--- config.mk ---
export PLATFORM = ihp-sg13g2
export DESIGN_NAME = raisin64_mem_arbiter
export DESIGN_NICKNAME = d
export VERILOG_FILES = /design/src/rtl/raisin64_mem_arbiter.sv
export SDC_FILE = /design/constraint.sdc
export NUM_CORES = 1
export LEC_CHECK = 0
export BUFFER_PORTS_ARGS = -buffer_cell sg13g2_buf_2
export CORE_MARGIN = 20
export CORE_UTILIZATION = 55
export CTS_BUF_LIST = sg13g2_buf_8
export DETAILED_ROUTE_END_ITERATION = 8
export PLACE_DENSITY = 0.88
export SYNTH_ARGS = -nofsm -noshare
export SYNTH_HDL_FRONTEND = slang
export SYNTH_SLANG_ARGS = --single-unit
--- constraint.sdc ---
create_clock -name clk -period 2.3 [get_ports clk]
set_input_delay 0.115 -clock clk [delete_from_list [all_inputs] [get_ports clk]]
set_output_delay 0.115 -clock clk [all_outputs]
set_load 0.005 [all_outputs]
--- src/rtl/raisin64_mem_arbiter.sv ---
// Shared-RAM arbiter for the raisin64 fetch and data ports: one synchronous RAM port,
// programmable wait states, fixed or round-robin priority, one-cycle completion pulses.
module raisin64_mem_arbiter #(
    parameter int ADDR_WIDTH  = 64,
    parameter int DATA_WIDTH  = 64,
    parameter int WAIT_STATES = 0,
    parameter int ARB_MODE    = 0
) (
    input  logic                  clk,
    input  logic                  rst_n,
    input  logic [ADDR_WIDTH-1:0] imem_addr,
    input  logic                  imem_addr_valid,
    output logic [DATA_WIDTH-1:0] imem_data,
    output logic                  imem_data_valid,
    input  logic [ADDR_WIDTH-1:0] dmem_addr,
    input  logic [DATA_WIDTH-1:0] dmem_din,
    output logic [DATA_WIDTH-1:0] dmem_dout,
    input  logic                  dmem_rstrobe,
    input  logic                  dmem_wstrobe,
    output logic                  dmem_cycle_complete,
    output logic [ADDR_WIDTH-1:0] ram_addr,
    output logic                  ram_cs,
    output logic                  ram_we,
    output logic [DATA_WIDTH-1:0] ram_wdata,
    input  logic [DATA_WIDTH-1:0] ram_rdata
);

    typedef enum logic [1:0] {
        IDLE   = 2'd0,
        ACCESS = 2'd1,
        RESP   = 2'd2
    } state_t;

    localparam logic [3:0] WAIT_INIT = 4'(WAIT_STATES);

    state_t                state;
    logic [3:0]            wait_cnt;
    logic                  grant_dmem;
    logic                  last_grant_dmem;
    logic                  xfer_write;
    logic [DATA_WIDTH-1:0] imem_hold;
    logic [DATA_WIDTH-1:0] dmem_hold;
    logic                  imem_req;
    logic                  dmem_req;
    logic                  pick_valid;
    logic                  pick_dmem;

    assign imem_req = imem_addr_valid;
    assign dmem_req = dmem_rstrobe | dmem_wstrobe;

    // In RESP only the port that was not just served may be picked up back-to-back.
    always_comb begin
        pick_valid = 1'b0;
        pick_dmem  = 1'b0;
        case (state)
            IDLE: begin
                pick_valid = imem_req | dmem_req;
                if (imem_req && dmem_req)
                    pick_dmem = (ARB_MODE == 0) ? 1'b1 : !last_grant_dmem;
                else
                    pick_dmem = dmem_req;
            end
            RESP: begin
                pick_valid = grant_dmem ? imem_req : dmem_req;
                pick_dmem  = !grant_dmem;
            end
            default: begin
                pick_valid = 1'b0;
                pick_dmem  = 1'b0;
            end
        endcase
    end

    always_ff @(posedge clk or negedge rst_n) begin
        if (!rst_n) begin
            state               <= IDLE;
            wait_cnt            <= '0;
            grant_dmem          <= 1'b0;
            last_grant_dmem     <= 1'b0;
            xfer_write          <= 1'b0;
            ram_cs              <= 1'b0;
            ram_we              <= 1'b0;
            ram_addr            <= '0;
            ram_wdata           <= '0;
            imem_data_valid     <= 1'b0;
            dmem_cycle_complete <= 1'b0;
            imem_hold           <= '0;
            dmem_hold           <= '0;
        end else begin
            imem_data_valid     <= 1'b0;
            dmem_cycle_complete <= 1'b0;

            if (state == ACCESS) begin
                if (wait_cnt == 4'd0) begin
                    state               <= RESP;
                    ram_cs              <= 1'b0;
                    ram_we              <= 1'b0;
                    imem_data_valid     <= !grant_dmem;
                    dmem_cycle_complete <= grant_dmem;
                end else begin
                    wait_cnt <= wait_cnt - 4'd1;
                end
            end

            if (state == RESP && !xfer_write) begin
                if (grant_dmem)
                    dmem_hold <= ram_rdata;
                else
                    imem_hold <= ram_rdata;
            end

            // A write with both strobes high is still a write; it never returns data.
            if (pick_valid) begin
                state           <= ACCESS;
                wait_cnt        <= WAIT_INIT;
                grant_dmem      <= pick_dmem;
                last_grant_dmem <= pick_dmem;
                xfer_write      <= pick_dmem & dmem_wstrobe;
                ram_cs          <= 1'b1;
                ram_we          <= pick_dmem & dmem_wstrobe;
                ram_addr        <= pick_dmem ? dmem_addr : imem_addr;
                if (pick_dmem)
                    ram_wdata <= dmem_din;
            end else if (state == RESP) begin
                state <= IDLE;
            end
        end
    end

    assign imem_data = (state == RESP && !grant_dmem) ? ram_rdata : imem_hold;
    assign dmem_dout = (state == RESP && grant_dmem && !xfer_write) ? ram_rdata : dmem_hold;

endmodule

Word-level counts from Yosys, hierarchy flattened

Index checks and enable logic that the tools add are counted.

Reductions and logical operators: 19
Multiplexer cells: 22
Bitwise operators: 4
Add/subtract/negate cells: 1
Equal/unequal tests: 3

Operator list:

| operator            | count |
|---|---|
| $mux 64             | 3 |
| $mux 4              | 3 |
| $reduce_and 2->1    | 6 |
| $mux 1              | 10 |
| $mux 2              | 4 |
| $reduce_bool 3->1   | 2 |
| $logic_and 1x1->1   | 5 |
| $logic_not 4->1     | 1 |
| $pmux 1 s2          | 2 |
| $reduce_bool 2->1   | 2 |
| $sub 4x1->4 const B | 1 |
| $eq 2x1->1 const B  | 1 |
| $eq 2x2->1 const B  | 1 |
| $logic_not 1->1     | 2 |
| $logic_not 2->1     | 1 |
| $ne 2x2->1 const B  | 1 |
| $or 1x1->1          | 2 |
| $and 1x1->1         | 1 |
| $not 1->1           | 1 |

Flip-flop bits (word level): 268
Input port bits: 261
Word-level logic and storage cells: 61
Output and inout port bits: 260

Depth between registers and ports, before layout

Gate-level depths: netlist of the first run.

Depth after elaboration: 6
Depth in mapped cells: 7
Gate-level depth less buffers: 4

Worst setup path before layout of the first run

Ideal clock, no wire load.

Kind: input port to flip-flop
Start point: input port dmem_rstrobe
End point: register ram_addr[0]
Arrival time: 0.897 ns
Library setup time: 0.122 ns
Stages on the path: 7
Required time: 2.178 ns
Slack: 1.281 ns
Path buffers: 3
Cell sequence: or2_1 > buf_4 > o21ai_1 > buf_8 > buf_16 > mux2_1 > mux2_1

Word-level cells in the longest chain between the ends: 5
Elaborated cells between the ends (all ways): 8
Classes of those cells: mux (5); bitwise (2); reduce/logical (1)

Ends and longest elaborated chain:

| what                 | RTL line | RTL |
|---|---|---|
| from (decl)          | 18       | `input logic dmem_rstrobe,` |
| $or 1x1->1 *         | 49       | `assign dmem_req = dmem_rstrobe \| dmem_wstrobe;` |
| $logic_and 1x1->1    | 58       | `if (imem_req && dmem_req)` |
| $mux 1               | 58       |  |
| $pmux 1 s2           | 55       | `case (state)` |
| $mux 64              | 121      | `ram_addr <= pick_dmem ? dmem_addr : imem_addr;` |
| to (signal assigned) | 121      |  |
| to (decl)            | 21       | `output logic [ADDR_WIDTH-1:0] ram_addr,` |

Mark *: on every way between the ends. The rest lies on a longest branch, timed or not.
A chain may end at the register's enable or synchronous reset.

Worst setup path in the final report of the first run

Start point: register state[0]
End point: output port dmem_dout[16]

Word-level cells in the longest chain between the ends: 4

Ends and longest elaborated chain:

| what                            | RTL line | RTL |
|---|---|---|
| from (decl)                     | 36       | `state_t state;` |
| from (signal assigned)          | 76       | `state <= IDLE;` |
| from (signal assigned)          | 95       | `state <= RESP;` |
| from (signal assigned)          | 114      | `state <= ACCESS;` |
| $eq 2x2->1                      | 131      | `assign dmem_dout = (state == RESP && grant_dmem && !xfer_write) ? ram_rdata : dmem_hold;` |
| $logic_and 1x1->1 (2 in series) | 131      |  |
| $mux 64                         | 131      |  |
| to (decl)                       | 17       | `output logic [DATA_WIDTH-1:0] dmem_dout,` |

No other way between the ends.

==> impl_metrics.toml, run 1 <==
[run_status]
status = "complete, no violations"

[global_route]
first_global_vias = 9191
grt_pass1_wl_mm = 77.2
grt_usage_pct = 12.1
grt_max_degree = 9
antenna_found_initial = 0
grt-ovfl-total = 0

[die]
die_y_um = 238
fp-row-count = 51
dieWidth_um = 238
coreArea_sq_um = 38100
die-area_sq_um = 56700
start_util_pct = 56.7
tapCellCount = 0
ios = 521

[timing]
period_needed_ns = 1.90
worst_pin_slew_ns = 0.503
setup_violations = 0
skew_ns = 0.0143
timing.final.crit_share_pct = 82.8
slew_headroom_pct = 80.0
fin_tns_setup_ns = 0
rsz0062_at_grt = "no"
hold_viol_final = 0
finalMaxSlewViolations = 0
maxClockFrequency_mhz = 525
worst_slack_ns = 0.397
fanout_violations = 0
worst_hold_slack_ns = 0.0262

[finish]
num-fill-cells = 1501
drive_gt1_share_pct = 41.6
area_growth_pct = 28.2
nNetsFinal = 1659
mostFrequentLayoutCell = "buf_2"
num_antenna_cells = 0
final_cell_mix = "527 x buf_2, 384 x mux2_1, 268 x dfrbpq_1"

[place]
place_hpwl_mm = 43.9
port_buffers = 520
pre_cts_slack_ns = 0.681
gp_congestion = 0.664

[cts]
clkLatencyLatePin_ns = 0.29
cts_max_level = 3
ctsResizeCount = 0
clockBufferDepth = 3
cts-root-buf = "buf_8"
cts_tree = "done"
cts.clk_slew.worst_paths_ns = 0.04
clkSinkCount = 268
cts_made_buffers = 43

[routing]
routed_wl_mm = 55.8
drcViolationCount = 0
vias_per_cell = 6.02
top_layer_used = "Metal5"
via_count = 8450
final_antenna_net_count = 0
first_iter_violations = 416
wl_per_cell_um = 39.8
wl_metal2_mm = 28.9
dr.pass1.iters = 4
wl_metal4_mm = 1.16
wl_metal3_mm = 25.7

[power]
ir_worst_vdd_mv = 9.79
power_mw = 19.8
power_density_nw_per_um2 = 715
p_leak_nw = 905

[synth]
synth_cell_types = 24
synth_fp_nets = 1008
ys_seq_elements = 268
ys_warn_count = 1
syn_avg_cell_area_sq_um = 28.9
seq_area_frac_synth_pct = 60.8
synth_cells = 747
synth_area_sq_um = 21600

[hold_path]
min_path_type = "in2reg"

[worst_setup_path]
critPathRequiredTime_ns = 2.18
cp-end-kind = "primary output"
critPathArrivalTime_ns = 1.79
cp-start-kind = "flop"
critical_path_class = "reg2out"
crit_path_max_fanout = 8
rrSetupSlack_ns = 0.69

[flow_run]
cap_violations = 0
-- metrics by stage --
| stage | area (sq um) | cells | utilization (%) |
|---|---|---|---|
| after floorplan | 21600 | 747 | - |
| after global placement | 26100 | 1324 | 68.4 |
| after detailed placement | 26100 | 1324 | 68.4 |
| after CTS | 27300 | 1378 | 71.6 |
| after global routing | 27700 | 1403 | 72.7 |
| final | 27700 | 1403 | 72.7 |
-- flip-flops by register name (all words and copies together) (netlist names), 2 cells and up --
name and cells:
dmem_hold 64, imem_hold 64, ram_addr 64, ram_wdata 64, state 2, wait_cnt 4
-- kinds of logic (layout without fill, tap and decap cells) --
kind of cell | Yosys count | in the layout | synth area share, %
muxes | 384 | 384 | 32.2
DFF | 268 | 268 | 60.8
buffers and inverters | 55 | 711 | 5.23
and+or+nand+nor | 25 | 25 | 1.08
AOI/OAI and AO/OA | 15 | 15 | 0.688
-- what timing repair did --
action | CTS | global route
hold buffers | 4 | 25
setup buffers | 0 | 0
hold endpoints to repair | 4 | 25
-- cells in the mapped netlist --
| cell | number | area [sq um] |
|---|---|---|
| nor4_1 | 1 | 10.9 |
| o21ai_1 | 9 | 81.6 |
| nor3_2 | 2 | 32.7 |
| inv_2 | 1 | 7.26 |
| nand3b_1 | 1 | 12.7 |
| nor2b_1 | 2 | 18.1 |
| a21o_1 | 2 | 25.4 |
| or2_1 | 1 | 9.07 |
| dfrbpq_1 | 268 | 13100 |
| nand2_1 | 5 | 36.3 |
| and2_1 | 1 | 9.07 |
| buf_2 | 2 | 18.1 |
| mux2_1 | 384 | 6970 |
| buf_8 | 24 | 566 |
| buf_4 | 16 | 232 |
| a21oi_2 | 1 | 14.5 |
| inv_1 | 5 | 27.2 |
| buf_16 | 6 | 272 |
| nor2_1 | 5 | 36.3 |
| nand2b_1 | 3 | 27.2 |
| nor3_1 | 3 | 27.2 |
| buf_1 | 1 | 7.26 |
| or4_1 | 1 | 14.5 |
| a21oi_1 | 3 | 27.2 |
-- path summary, 6_finish.rpt --
check,from,to,cells after the start
max reg2reg,grant_dmem,ram_addr[48],5
min in group asynchronous,rst_n,ram_addr[21],2
min,dmem_din[18],ram_wdata[18],2
max in group asynchronous,rst_n,dmem_hold[52],5
min reg2reg,ram_we,ram_we,2
max,state[0],dmem_dout[16],7
-- metal layers --
layer | up-vias | GRT usage (%)
Metal1 | 4203 | -
Metal2 | 4105 | 29.0
Metal3 | 132 | 20.4
Metal5 | - | 0
Metal4 | 10 | 0.0304
-- power breakdown --
| group | internal, mW | switching [mW] |
|---|---|---|
| Clock | 1.57 | 1.18 |
| Combinational | 4.01 | 2.78 |
| Sequential | 9.52 | 0.756 |
| Total | 15.1 | 4.71 |
-- final cells by class --
class                           instances  area (sq um)  share of cell area [%]
Sequential cell                       268         13100                    47.4
Multi-Input combinational cell        424          7350                    26.5
Timing Repair Buffer                  655          6020                    21.7
Clock buffer                           49          1160                    4.17
Inverter                                6          34.5                   0.124
Clock inverter                          1          10.9                  0.0393
-- critical path, cell delays in order, from the launching register on --
cell      delay, ns
dfrbpq_1       0.23
inv_2          0.05
nand2_1        0.11
nor3_2         0.24
buf_1          0.27
buf_1          0.28
mux2_1         0.23
buf_2          0.09
Power figures use the tool's default switching activity.
==> inputs of run 2 (changes only) <==
--- a/config.mk
+++ b/config.mk
@@ -7,10 +7,10 @@
 export LEC_CHECK = 0
 export BUFFER_PORTS_ARGS = -buffer_cell sg13g2_buf_2
 export CORE_MARGIN = 20
-export CORE_UTILIZATION = 55
+export CORE_UTILIZATION = 51
 export CTS_BUF_LIST = sg13g2_buf_8
 export DETAILED_ROUTE_END_ITERATION = 8
-export PLACE_DENSITY = 0.88
+export PLACE_DENSITY = 0.82
 export SYNTH_ARGS = -nofsm -noshare
 export SYNTH_HDL_FRONTEND = slang
 export SYNTH_SLANG_ARGS = --single-unit
==> constraint.sdc (replaced) <==
create_clock -name clk -period 1.8 [get_ports clk]
set_input_delay 0.09 -clock clk [delete_from_list [all_inputs] [get_ports clk]]
set_output_delay 0.09 -clock clk [all_outputs]
set_load 0.005 [all_outputs]
==> run 2 against run 1 <==
Compared with the run above:
- final cell count grew 4.5%
- sequential share of layout area shrank 2.0 points
- utilization shrank 2.3 points
- combinational power grew 33%
- critical path depth is the same
- die area grew 6.5%
- power grew 30%
- flip-flop and latch count is the same
==> impl_metrics.toml, run 2 (synthesis results as in run 1) <==
[routing]
vias_per_cell = 5.97
via_count = 8757
wl_per_cell_um = 39.2
first_iter_violations = 403
routed_wl_mm = 57.5
dr.pass1.iters = 4
final_antenna_net_count = 0
drcViolationCount = 0

[hold_path]
worstHoldPathCells = 2
min_path_type = "in2reg"
min_from = "ram_rdata[54]"

[cts]
cts_tree = "done"
cts.clk_slew.worst_paths_ns = 0.03
cts_made_buffers = 43
cts-root-buf = "buf_8"
ctsResizeCount = 0
clockBufferDepth = 3
clkLatencyLatePin_ns = 0.28
cts_setup_buffers = 0
cts_max_level = 3
clkSinkCount = 268

[die]
fp-row-count = 53
start_util_pct = 52.5
die-area_sq_um = 60400
tapCellCount = 0
coreArea_sq_um = 41200
ios = 521
dieWidth_um = 246
die_y_um = 246

[global_route]
grt_usage_pct = 12.0
first_global_vias = 9667
grt_pass1_wl_mm = 81.0
antenna_found_initial = 1
grt-ovfl-total = 0
grt_max_degree = 9

[timing]
timing.final.crit_share_pct = 91.0
worst_slack_ns = 0.162
hold_viol_final = 0
setup_violations = 0
skew_ns = 0.00608
worst_pin_slew_ns = 0.463
finalMaxSlewViolations = 0
fanout_violations = 0
maxClockFrequency_mhz = 610
period_needed_ns = 1.64
slew_headroom_pct = 81.6

[power]
p_int_mw = 19.7
p_clk_share_pct = 13.6
p_sw_mw = 6.07
p_leak_nw = 1050
p_comb_share_pct = 35.2
swShare_pct = 23.6
ir_worst_vdd_mv = 21.6
p_seq_share_pct = 51.2
power_density_nw_per_um2 = 890

[flow_run]
cap_violations = 0

[place]
pre_cts_slack_ns = 0.365
gp_congestion = 0.663
placed_cell_area_sq_um = 26600
port_buffers = 520
place_hpwl_mm = 43.7

[finish]
design_area_sq_um = 28900
area_growth_pct = 33.9
final_cell_mix = "535 x buf_2, 384 x mux2_1, 268 x dfrbpq_1"
drive_gt1_share_pct = 42.3
mostFrequentLayoutCell = "buf_2"
fin_util_pct = 70.3
nNetsFinal = 1721

[run_status]
status = "complete, no violations"

[worst_setup_path]
cp-start-kind = "flop"
worstSetupPathDepth = 7
r2r_start = "grant_dmem"
critPathRequiredTime_ns = 1.71
critical-path-top-delay-family = "buffers and inverters"
critical_path_class = "reg2out"
critPathArrivalTime_ns = 1.55
cp_num_buf_inv = 4
cp-end-kind = "primary output"
cp_slowest_cell = "nor2_1"
reg2reg_depth = 7
critPathMaxStageDelay_ns = 0.32
setup.worst_path.start = "state[0]"
crit_chain = "inv_2 > nand2_1 > nor2_1 > buf_1 > buf_8 > mux2_1 > buf_2"
crit_path_max_fanout = 8
run 2: cell count changes in the layout (fill, tap and decap cells not counted), sizes merged:
| cell | before | now |
|---|---|---|
| dlygate4sd3 | 29 | 72 |
| buf | 675 | 694 |
| antennanp | 0 | 1 |
run 2: power by group through the flow:
stage	logic, mW	registers [mW]	clock network [mW]
CTS	8.93	13.1	3.51
global placement	8.68	13.1	0
floorplan	5.28	12.9	0
detailed placement	8.83	13.2	0
global route	9.64	13.4	3.73
finish	9.06	13.2	3.51
run 2: worst paths after layout:
kind | to | slack (ns)
min in group asynchronous | ram_addr[37] | 0.18
max in group asynchronous | ram_wdata[56] | 1.08
max | imem_data[61] | 0.16
min | imem_hold[54] | 0.02
max reg2reg | ram_addr[46] | 0.30
min reg2reg | ram_we | 0.30
run 2: stage by stage:
step | power, mW | std cells | hold WS, ns | TNS (ns)
6_report | 25.8 | 1466 | 0.0239 | 0
5_1_grt | 26.7 | 1466 | 0.000231 | -0.00168
4_1_cts | 25.6 | 1455 | 0.000161 | 0
3_5_place_dp | 22.0 | 1343 | 0.283 | 0
3_3_place_gp | 21.8 | 1343 | 0.283 | 0
2_1_floorplan | 18.2 | 747 | 0.187 | 0
run 2: layer usage:
layer   vias up  track usage, %  wire length (um)
Metal5        -               0                10
Metal1     4327               -                 -
Metal3      174            20.5             27400
Metal4        4           0.309              1270
Metal2     4252            28.0             28700
run 2: layout make-up:
| cell class | count | area (sq um) |
|---|---|---|
| sequential | 268 | 13100 |
| fill | 1647 | 12200 |
| multi-input combinational | 424 | 7350 |
| timing repair buffer | 717 | 7250 |
| clock buffer | 49 | 1160 |
| inverter | 6 | 34.5 |
| clock inverter | 1 | 10.9 |
| antenna | 1 | 5.44 |
run 2: repair_timing:
item | CTS | global route
endpoints found under the setup margin | 0 | 0
hold buffers | 62 | 10
hold endpoints to repair | 62 | 10
==> inputs of run 3 (changes only) <==
--- a/config.mk
+++ b/config.mk
@@ -10,6 +10,7 @@
 export CORE_UTILIZATION = 51
 export CTS_BUF_LIST = sg13g2_buf_8
 export DETAILED_ROUTE_END_ITERATION = 8
+export GPL_TIMING_DRIVEN = 0
 export PLACE_DENSITY = 0.82
 export SYNTH_ARGS = -nofsm -noshare
 export SYNTH_HDL_FRONTEND = slang
==> run 3 against run 2 <==
Compared with the run above:
- combinational power rose by 7.2%
- routed wire length rose by 5.3%
- highest routed layer unchanged
- cell area rose by 2.2%
- largest cell class unchanged
- register-to-register slack got worse by 0.17 ns
==> impl_metrics.toml, run 3 (synthesis results as in run 1) <==
[worst_setup_path]
cp_slowest_cell = "buf_1"
crit_path_max_fanout = 8
crit_chain = "buf_4 > inv_2 > nand2_2 > nor3_2 > buf_8 > buf_1 > buf_8 > buf_1 > mux2_1"
critical_path_class = "reg2reg"
setup.worst_path.start = "state[0]"
r2r_start = "state[0]"
reg2reg_depth = 9
rrSetupSlack_ns = 0.13
cp-end-kind = "flop"
critPathRequiredTime_ns = 1.95
critPathMaxStageDelay_ns = 0.33
regToRegEndpoint = "imem_hold[11]"
cp-start-kind = "flop"
critPathArrivalTime_ns = 1.83

[finish]
num_antenna_cells = 0
fin_util_pct = 71.9
mostFrequentLayoutCell = "buf_2"
drive_gt1_share_pct = 42.9
final_cell_mix = "532 x buf_2, 384 x mux2_1, 268 x dfrbpq_1"
design_area_sq_um = 29600
instances_no_fill = 1491
nNetsFinal = 1747
area_growth_pct = 36.9

[global_route]
grt_max_degree = 9
grt_usage_pct = 12.8
grt-ovfl-total = 0
grt_pass1_wl_mm = 85.9
antenna_found_initial = 0
first_global_vias = 9943

[timing]
period_needed_ns = 1.67
worst_pin_slew_ns = 0.408
rsz0062_at_grt = "no"
skew_ns = 0.00684
maxClockFrequency_mhz = 598
timing.final.crit_share_pct = 92.8
slew_headroom_pct = 83.7
worst_slack_ns = 0.129
setup_violations = 0
fanout_violations = 0
finalMaxSlewViolations = 0
hold_viol_final = 0

[routing]
via_count = 9010
drcViolationCount = 0
final_antenna_net_count = 0
routed_wl_mm = 60.5
first_iter_violations = 464
wl_per_cell_um = 40.6
vias_per_cell = 6.04
dr.pass1.iters = 5

[power]
p_leak_nw = 1030
power_density_nw_per_um2 = 890
power_mw = 26.3
ir_worst_vdd_mv = 9.29

[hold_path]
hold_end = "imem_hold[51]"
min_path_type = "in2reg"
min_from = "ram_rdata[51]"
worstHoldPathCells = 2

[run_status]
status = "complete, no violations"

[cts]
cts.clk_slew.worst_paths_ns = 0.03
clkLatencyLatePin_ns = 0.28
cts-root-buf = "buf_8"
cts_max_level = 3
cts_made_buffers = 43
clockBufferDepth = 3
cts_tree = "done"
cts_setup_buffers = 0
clkSinkCount = 268

[place]
placed_cell_area_sq_um = 27000
placed_cells = 1358
gp_congestion = 0.670
port_buffers = 520
place_hpwl_mm = 45.6
pre_cts_slack_ns = -0.109

[flow_run]
cap_violations = 0

[die]
die_y_um = 246
coreArea_sq_um = 41200
tapCellCount = 0
dieWidth_um = 246
ios = 521
fp-row-count = 53
die-area_sq_um = 60400
start_util_pct = 52.5
==> run 3: metrics by stage <==
step | hold slack (ns) | TNS (ns)
floorplan | 0.187 | 0
global placement | 0.282 | -437.47
detailed placement | 0.284 | -2.74
CTS | 0.00000830 | 0
global route | 0.000188 | 0
finish | 0.0202 | 0
==> run 3: where the power goes <==
part | internal (mW) | switching (mW)
clock | 2.01 | 1.53
sequential | 12.2 | 0.921
combinational | 5.88 | 3.83
==> run 3: repair_timing <==
item | 4_1_cts | 5_1_grt
setup endpoints to repair | 130 | 141
gates cloned | 0 | 0
hold buffers | 66 | 17
gates resized for setup | 17 | 6
endpoints found under the hold margin | 67 | 17
pin swaps | 0 | 1
==> run 3: worst max-delay path, delay by kind of cell (launching register included) <==
| family | cells | cell delay, ns |
|---|---|---|
| buf+inv | 6 | 0.95 |
| simple gates | 2 | 0.19 |
| mux | 1 | 0.22 |
| flops | 1 | 0.17 |
==> run 3: area by class of cell <==
cell class / instances / area [sq um]
Clock inverter: 1 / 10.9
Clock buffer: 49 / 1160
Fill cell: 1591 / 11600
Multi-Input combinational cell: 424 / 7360
Sequential cell: 268 / 13100
Timing Repair Buffer: 694 / 6800
Inverter: 6 / 34.5
Buffer: 49 / 1100
==> run 3: worst max-delay path by stage <==
stage	endpoint
2_1_floorplan	ram_addr[0]
3_3_place_gp	dmem_hold[44]
3_5_place_dp	ram_addr[60]
4_1_cts	dmem_dout[12]
5_1_grt	imem_hold[59]
6_report	imem_hold[11]
==> run 3: per-layer routing <==
| layer | global-route usage [%] | wire length (um) | vias up |
|---|---|---|---|
| Metal1 | - | - | 4382 |
| Metal4 | 0.460 | 1940 | 2 |
| Metal2 | 30.4 | 30200 | 4418 |
| Metal3 | 21.2 | 28400 | 208 |
| Metal5 | 0 | 9 | - |
